$ cat src/rtl/bram_port_arbiter_if.sv
`default_nettype none
// ============================================================================
// Module      : bram_port_arbiter_if
// Description : Requester-side bus into bram_port_arbiter. One instance
//               carries one requester's request, address, write data, byte
//               strobes, completion pulse and read data.
//                 req    requester -> arbiter  held with addr/wdata/wstrb until ack
//                 addr   requester -> arbiter  word address (ADDR bits)
//                 wdata  requester -> arbiter  write data, byte i = [8i+7:8i]
//                 wstrb  requester -> arbiter  0 = read, F = full write, else partial
//                 ack    arbiter -> requester  one-cycle completion pulse
//                 rdata  arbiter -> requester  read data, valid with ack, held
//               master = requester side, slave = arbiter side.
// Revision    : 1.0  initial release
// ============================================================================
interface bram_port_arbiter_if #(
    parameter int ADDR = 8
);
    logic            req;
    logic [ADDR-1:0] addr;
    logic [31:0]     wdata;
    logic [3:0]      wstrb;
    logic            ack;
    logic [31:0]     rdata;

    modport master (output req, addr, wdata, wstrb, input  ack, rdata);
    modport slave  (input  req, addr, wdata, wstrb, output ack, rdata);
endinterface
`default_nettype wire

$ cat src/rtl/bram_port_arbiter.sv
`default_nettype none
// ============================================================================
// Module      : bram_port_arbiter
// Description : Shares one port of a word-wide BRAM between two requesters
//               with round-robin grant and one transaction in flight. The
//               BRAM has no byte enables, so partial writes are sequenced as
//               read-modify-write.
// Ports       : clk       port clock (BRAM port domain)
//               reset_n   asynchronous active-low reset
//               m0, m1    requester buses (bram_port_arbiter_if.slave)
//               mem_addr  BRAM address
//               mem_wr    BRAM write strobe
//               mem_din   BRAM write data
//               mem_dout  BRAM read data, RD_LAT cycles after mem_addr
//               busy      high whenever the FSM is not idle
// Revision    : 1.0  initial release
// ============================================================================
module bram_port_arbiter #(
    parameter int ADDR   = 8,
    parameter int RD_LAT = 1
) (
    input  wire logic             clk,
    input  wire logic             reset_n,
    bram_port_arbiter_if.slave    m0,
    bram_port_arbiter_if.slave    m1,
    output logic [ADDR-1:0]       mem_addr,
    output logic                  mem_wr,
    output logic [31:0]           mem_din,
    input  wire logic [31:0]      mem_dout,
    output logic                  busy
);

    // WAIT needs to count RD_LAT-1 cycles: values 0 .. RD_LAT-2
    localparam int c_CNT_W = (RD_LAT > 2) ? $clog2(RD_LAT - 1) : 1;
    localparam logic [c_CNT_W-1:0] c_WAIT_LAST = c_CNT_W'(RD_LAT - 2);

    typedef enum logic [2:0] {
        S_IDLE   = 3'd0,
        S_ACCESS = 3'd1,
        S_WAIT   = 3'd2,
        S_RDATA  = 3'd3,
        S_WRITE  = 3'd4,
        S_DONE   = 3'd5
    } state_t;

    state_t              r_state;
    state_t              w_state_nxt;

    logic                r_last;      // last granted requester (1 = m1)
    logic                r_gnt;       // requester owning the current transaction
    logic [ADDR-1:0]     r_addr;
    logic [31:0]         r_wdata;
    logic [3:0]          r_wstrb;
    logic [31:0]         r_din;
    logic [31:0]         r_rdata0;
    logic [31:0]         r_rdata1;
    logic [c_CNT_W-1:0]  r_cnt;

    logic                w_any_req;
    logic                w_sel;       // requester chosen in IDLE
    logic                w_is_read;
    logic                w_is_full;
    logic [31:0]         w_merged;
    logic                w_mem_wr;
    logic                w_ack0;
    logic                w_ack1;

    assign w_any_req = m0.req | m1.req;
    // On a tie the requester not granted last time wins; otherwise whoever asks.
    assign w_sel     = (m0.req & m1.req) ? ~r_last : m1.req;
    assign w_is_read = (r_wstrb == 4'h0);
    assign w_is_full = (r_wstrb == 4'hF);

    // Read-modify-write merge: strobed bytes from the latched write data,
    // the rest from the word just read back.
    for (genvar i = 0; i < 4; i++) begin : g_merge
        assign w_merged[8*i +: 8] = r_wstrb[i] ? r_wdata[8*i +: 8] : mem_dout[8*i +: 8];
    end

    // ------------------------------------------------------------------
    // State register
    // ------------------------------------------------------------------
    always_ff @(posedge clk or negedge reset_n) begin
        if (!reset_n) begin
            r_state <= S_IDLE;
        end else begin
            r_state <= w_state_nxt;
        end
    end

    // ------------------------------------------------------------------
    // Next state and state-decoded outputs. Outputs depend only on the
    // registered state and latched strobes, never on the req inputs.
    // ------------------------------------------------------------------
    always_comb begin
        w_state_nxt = r_state;
        w_mem_wr    = 1'b0;
        w_ack0      = 1'b0;
        w_ack1      = 1'b0;
        case (r_state)
            S_IDLE: begin
                if (w_any_req) begin
                    w_state_nxt = S_ACCESS;
                end
            end
            S_ACCESS: begin
                if (w_is_full) begin
                    w_mem_wr    = 1'b1;
                    w_state_nxt = S_DONE;
                end else if (RD_LAT > 1) begin
                    w_state_nxt = S_WAIT;
                end else begin
                    w_state_nxt = S_RDATA;
                end
            end
            S_WAIT: begin
                if (r_cnt == c_WAIT_LAST) begin
                    w_state_nxt = S_RDATA;
                end
            end
            S_RDATA: begin
                w_state_nxt = w_is_read ? S_DONE : S_WRITE;
            end
            S_WRITE: begin
                w_mem_wr    = 1'b1;
                w_state_nxt = S_DONE;
            end
            S_DONE: begin
                w_ack0      = ~r_gnt;
                w_ack1      = r_gnt;
                w_state_nxt = S_IDLE;
            end
            default: begin
                w_state_nxt = S_IDLE;
            end
        endcase
    end

    // ------------------------------------------------------------------
    // Datapath: request latch, wait counter, read data and merge register
    // ------------------------------------------------------------------
    always_ff @(posedge clk or negedge reset_n) begin
        if (!reset_n) begin
            r_last   <= 1'b1;
            r_gnt    <= 1'b0;
            r_addr   <= '0;
            r_wdata  <= '0;
            r_wstrb  <= '0;
            r_din    <= '0;
            r_rdata0 <= '0;
            r_rdata1 <= '0;
            r_cnt    <= '0;
        end else begin
            case (r_state)
                S_IDLE: begin
                    if (w_any_req) begin
                        r_gnt   <= w_sel;
                        r_last  <= w_sel;
                        r_addr  <= w_sel ? m1.addr  : m0.addr;
                        r_wdata <= w_sel ? m1.wdata : m0.wdata;
                        r_wstrb <= w_sel ? m1.wstrb : m0.wstrb;
                        // Full writes drive this straight out during ACCESS
                        r_din   <= w_sel ? m1.wdata : m0.wdata;
                    end
                end
                S_ACCESS: begin
                    r_cnt <= '0;
                end
                S_WAIT: begin
                    r_cnt <= r_cnt + 1'b1;
                end
                S_RDATA: begin
                    if (w_is_read) begin
                        if (r_gnt) begin
                            r_rdata1 <= mem_dout;
                        end else begin
                            r_rdata0 <= mem_dout;
                        end
                    end else begin
                        r_din <= w_merged;
                    end
                end
                default: begin
                end
            endcase
        end
    end

    assign mem_addr = r_addr;
    assign mem_din  = r_din;
    assign mem_wr   = w_mem_wr;
    assign busy     = (r_state != S_IDLE);
    assign m0.ack   = w_ack0;
    assign m1.ack   = w_ack1;
    assign m0.rdata = r_rdata0;
    assign m1.rdata = r_rdata1;

endmodule
`default_nettype wire
$ cat src/flat_wrapper.sv
// flat-port wrapper written by rule: the top's interface ports become plain ports
module bram_port_arbiter_flat 
#(
    parameter int ADDR   = 8,
    parameter int RD_LAT = 1
)
  (clk, reset_n, mem_addr, mem_wr, mem_din, mem_dout, busy, m0_req, m0_addr, m0_wdata, m0_wstrb, m0_ack, m0_rdata, m1_req, m1_addr, m1_wdata, m1_wstrb, m1_ack, m1_rdata);
  bram_port_arbiter_if #(.ADDR(ADDR)) m0_i ();
  bram_port_arbiter_if #(.ADDR(ADDR)) m1_i ();
  input  wire logic clk;
  input  wire logic reset_n;
  output logic [ADDR-1:0] mem_addr;
  output logic mem_wr;
  output logic [31:0] mem_din;
  input  wire logic [31:0] mem_dout;
  output logic busy;
  input wire logic [$bits(m0_i.req)-1:0] m0_req;
  input wire logic [$bits(m0_i.addr)-1:0] m0_addr;
  input wire logic [$bits(m0_i.wdata)-1:0] m0_wdata;
  input wire logic [$bits(m0_i.wstrb)-1:0] m0_wstrb;
  output wire logic [$bits(m0_i.ack)-1:0] m0_ack;
  output wire logic [$bits(m0_i.rdata)-1:0] m0_rdata;
  input wire logic [$bits(m1_i.req)-1:0] m1_req;
  input wire logic [$bits(m1_i.addr)-1:0] m1_addr;
  input wire logic [$bits(m1_i.wdata)-1:0] m1_wdata;
  input wire logic [$bits(m1_i.wstrb)-1:0] m1_wstrb;
  output wire logic [$bits(m1_i.ack)-1:0] m1_ack;
  output wire logic [$bits(m1_i.rdata)-1:0] m1_rdata;
  assign m0_i.req = m0_req;
  assign m0_i.addr = m0_addr;
  assign m0_i.wdata = m0_wdata;
  assign m0_i.wstrb = m0_wstrb;
  assign m0_ack = m0_i.ack;
  assign m0_rdata = m0_i.rdata;
  assign m1_i.req = m1_req;
  assign m1_i.addr = m1_addr;
  assign m1_i.wdata = m1_wdata;
  assign m1_i.wstrb = m1_wstrb;
  assign m1_ack = m1_i.ack;
  assign m1_rdata = m1_i.rdata;
  bram_port_arbiter #(.ADDR(ADDR), .RD_LAT(RD_LAT)) u_core (.clk(clk), .reset_n(reset_n), .m0(m0_i), .m1(m1_i), .mem_addr(mem_addr), .mem_wr(mem_wr), .mem_din(mem_din), .mem_dout(mem_dout), .busy(busy));
endmodule
$ cat config.mk
export PLATFORM = ihp-sg13g2
export DESIGN_NAME = bram_port_arbiter_flat
export DESIGN_NICKNAME = d
export VERILOG_FILES = /design/src/rtl/bram_port_arbiter_if.sv /design/src/rtl/bram_port_arbiter.sv /design/src/flat_wrapper.sv
export SDC_FILE = /design/constraint.sdc
export NUM_CORES = 1
export LEC_CHECK = 0
export BUFFER_PORTS_ARGS = -buffer_cell sg13g2_buf_2
export CAP_MARGIN = 10
export CORE_AREA = 20 20 174 177
export DETAILED_ROUTE_END_ITERATION = 6
export DIE_AREA = 0 0 194 197
export PLACE_DENSITY = 0.81
export SYNTH_ARGS = -nofsm -noshare
export SYNTH_HDL_FRONTEND = slang
export SYNTH_SLANG_ARGS = --single-unit
$ cat constraint.sdc
create_clock -name clk -period 1.5 [get_ports clk]
set_input_delay 0.225 -clock clk [delete_from_list [all_inputs] [get_ports clk]]
set_output_delay 0.225 -clock clk [all_outputs]
set_load 0.01 [all_outputs]
==> summary.txt <==
Outcome
  • Status: complete, but fails checks
  • Failing checks: max-fanout violations

Die
  • Num ports: 232
  • Die width: 194 um
  • Rows: 40
  • Die Area: 38200 um2
  • Starting Density: 51.9%
  • Core area: 23200 um2
  • Die Y: 197 um
  • # Taps: 0

Detailed routing
  • Per-cell routed wire length: 31.1 um
  • DR vias: 5793
  • Drt total wl: 30.3 mm
  • DRC viols: 0
  • ANT nets after route: 0
  • DR pass1 iterations: 4
  • Vias per cell: 5.93
  • DR iter-0 viols: 336

Global routing
  • Vias in the first global route: 5984
  • First-pass GRT wire length: 44.5 mm
  • Antenna violations before repair: 0
  • Largest net degree at the start of global routing: 17
  • Gr usage total: 10.5%
  • GR Overflow Total: 0

Setup path
  • Startpoint Class: flop
  • CP Class: reg2out
  • CP Capture Type: primary output
  • Arrival time worst endpoint: 1170 ps
  • Crit path max fanout: 5
  • Worst path required time: 1270 ps

Clock network
  • CTS Buf Count: 49
  • Sinks on Clock Net: 146
  • H-tree levels: 5
  • Cts hold-fix bufs: 0
  • Clock tree buffer depth: 3
  • TritonCTS clock tree: done
  • Clk pin slew, worst setup/hold paths: 30 ps
  • Clock Tree Root: buf_8
  • Clock latency on the worst-skew pair: 370 ps

Cells and area
  • Finished Cell Area: 16000 um2
  • Core Util, Final: 68.9%
  • Layout Nets: 1089
  • Fill cell count: 1059
  • Share of cells above drive strength 1: 31.6%
  • Layout area overhead: 32.8%
  • Cell Count, Final, Fillers Out: 977
  • # diodes: 0

STA
  • Final Critical Period: 1400 ps
  • Final worst path period share: 93.2%
  • Slew headroom: 89.8%
  • RSZ-0062 raised after global routing: no
  • Pins Over Slew Limit: 0
  • Fin. Hold Viols: 0
  • Skew final: 6.29 ps
  • Max-fanout violation count: 1
  • Finish-stage setup viols: 0
  • Setup tns final: 0 ps
  • Worst-Margin Slew: 257 ps
  • Post-route setup slack: 102 ps
  • Fmax: 715 MHz

Synthesis
  • Largest family of logic cells by synthesized area: compound AO/OA/AOI/OAI gates
  • Seq/Total Area, Yosys: 59.3%
  • Synth Instances: 627
  • Flops & latches, synth: 146
  • Compound-Gate Fraction of Synth Area: 14.1%
  • Cell variety after synth: 25
  • Mux cell area share after synthesis: 9.63%
  • Syn_area_per_cell: 19.2 um2
  • Mapped Nets: 751
  • Simple-gate share of the synthesized area: 7.16%
  • Synth warnings: 1
  • Mapped Area: 12100 um2
  • Post-synthesis xor/xnor area fraction: 0%

Job
  • Max-Cap Viols: 0

Placement
  • DP Worst Slack: 119 ps
  • Placed cell count: 914
  • IO Port Bufs: 231
  • Cell Area, Placed: 14400 um2
  • Dpl hpwl: 24.0 mm
  • Routability-driven placement congestion ratio: 0.602

Worst hold path
  • Class of the most critical hold timing path: in2reg

Power
  • Maximum vdd drop: 11.5 mV
  • Power density relative to cell area: 1070 nW/um2
  • P_leak: 0.582 uW
## cell type report
type / instances / area, um2 / area share, %
clock buffer: 49 / 1500 / 9.40
timing repair buffer: 335 / 2930 / 18.3
multi-input combinational: 319 / 3720 / 23.3
inverter: 114 / 621 / 3.88
clock inverter: 14 / 76.2 / 0.476
sequential: 146 / 7150 / 44.7
## worst max-delay path: stages (launching register included)
cell and delay (ps):
dfrbpq_1 170, buf_1 130, and4_2 230, nand3_1 90
a21oi_1 80, buf_2 100
## power by group
part | internal (uW) | switching, uW
combinational | 1990 | 2400
clock | 3190 | 1370
sequential | 7720 | 533
## synthesized netlist by cell type, drive strengths merged
| cell | number | area (um2) |
|---|---|---|
| a21oi | 37 | 336 |
| dfrbpq | 146 | 7150 |
| and3 | 3 | 38.1 |
| nand4 | 32 | 348 |
| nor3 | 2 | 18.1 |
| mux2 | 64 | 1160 |
| a22oi | 12 | 130 |
| or2 | 1 | 9.07 |
| or4 | 1 | 14.5 |
| buf | 48 | 561 |
| nand2b | 6 | 54.4 |
| o21ai | 83 | 753 |
| nor4 | 3 | 54.4 |
| nand2 | 36 | 261 |
| nor2b | 2 | 18.1 |
| a221oi | 32 | 464 |
| nand3 | 2 | 18.1 |
| inv | 114 | 621 |
| a21o | 1 | 12.7 |
| and4 | 2 | 29.0 |
## cell families after synthesis
logic type	count (synthesis)
mux	64
buf+inv	162
compound gates	165
flops	146
simple gates	90
## state kept, by name (all words and copies together), names as in the netlist
name and count:
u_core.m0.rdata 32, u_core.m1.rdata 32, u_core.mem_din 32, u_core.r_wdata 32, u_core.mem_addr 8, u_core.r_wstrb 4
u_core.r_state 3, u_core.r_cnt 1, u_core.r_gnt 1, u_core.r_last 1
## final timing paths
check / start / endpoint / slack (ps) / cells after the start
min in group asynchronous: reset_n / u_core.mem_addr[3] / 100 / 1
max in group asynchronous: reset_n / u_core.m0.rdata[27] / 880 / 3
hold / removal: m1_wstrb[3] / u_core.r_wstrb[3] / 30 / 3
setup reg to reg: u_core.r_wstrb[3] / u_core.m1.rdata[16] / 130 / 5
setup / recovery: u_core.r_wstrb[2] / mem_wr / 100 / 5
hold reg to reg: u_core.r_wdata[13] / u_core.r_wdata[13] / 290 / 2
## per-stage QoR
stage | power (uW) | hold slack [ps]
finish | 17200 | 29.8
global route | 18000 | 14.6
CTS | 17200 | 11.7
detailed placement | 12600 | 285
global placement | 12400 | 280
floorplan | 10700 | 269
## routing by layer
layer,vias up,routed length [um],track usage [%]
Metal3,131,13700,17.1
Metal5,-,17,0
Metal1,2973,-,-
Metal2,2684,15800,25.6
Metal4,5,857,0.0919
## cells in the final DEF (no fill, tap or decap), types with 3 or more instances in the layout
| master | Yosys | layout |
|---|---|---|
| buf_2 | 9 | 254 |
| dfrbpq_1 | 146 | 146 |
| inv_1 | 114 | 128 |
| o21ai_1 | 83 | 83 |
| buf_1 | 25 | 78 |
| mux2_1 | 64 | 64 |
| a21oi_1 | 37 | 37 |
| nand2_1 | 36 | 36 |
| buf_8 | 7 | 35 |
| nand4_1 | 32 | 32 |
| a221oi_1 | 32 | 32 |
| buf_16 | 1 | 16 |
| a22oi_1 | 12 | 12 |
| nand2b_1 | 6 | 6 |
| and3_1 | 3 | 3 |
## timing repair
| action | in CTS | in global routing |
|---|---|---|
| setup endpoints to repair | 1 | 7 |
| setup buffers | 0 | 0 |
| hold endpoints to repair | 0 | 0 |
| gates resized for setup | 1 | 8 |
Note: power is estimated with default switching activity, not from simulation.
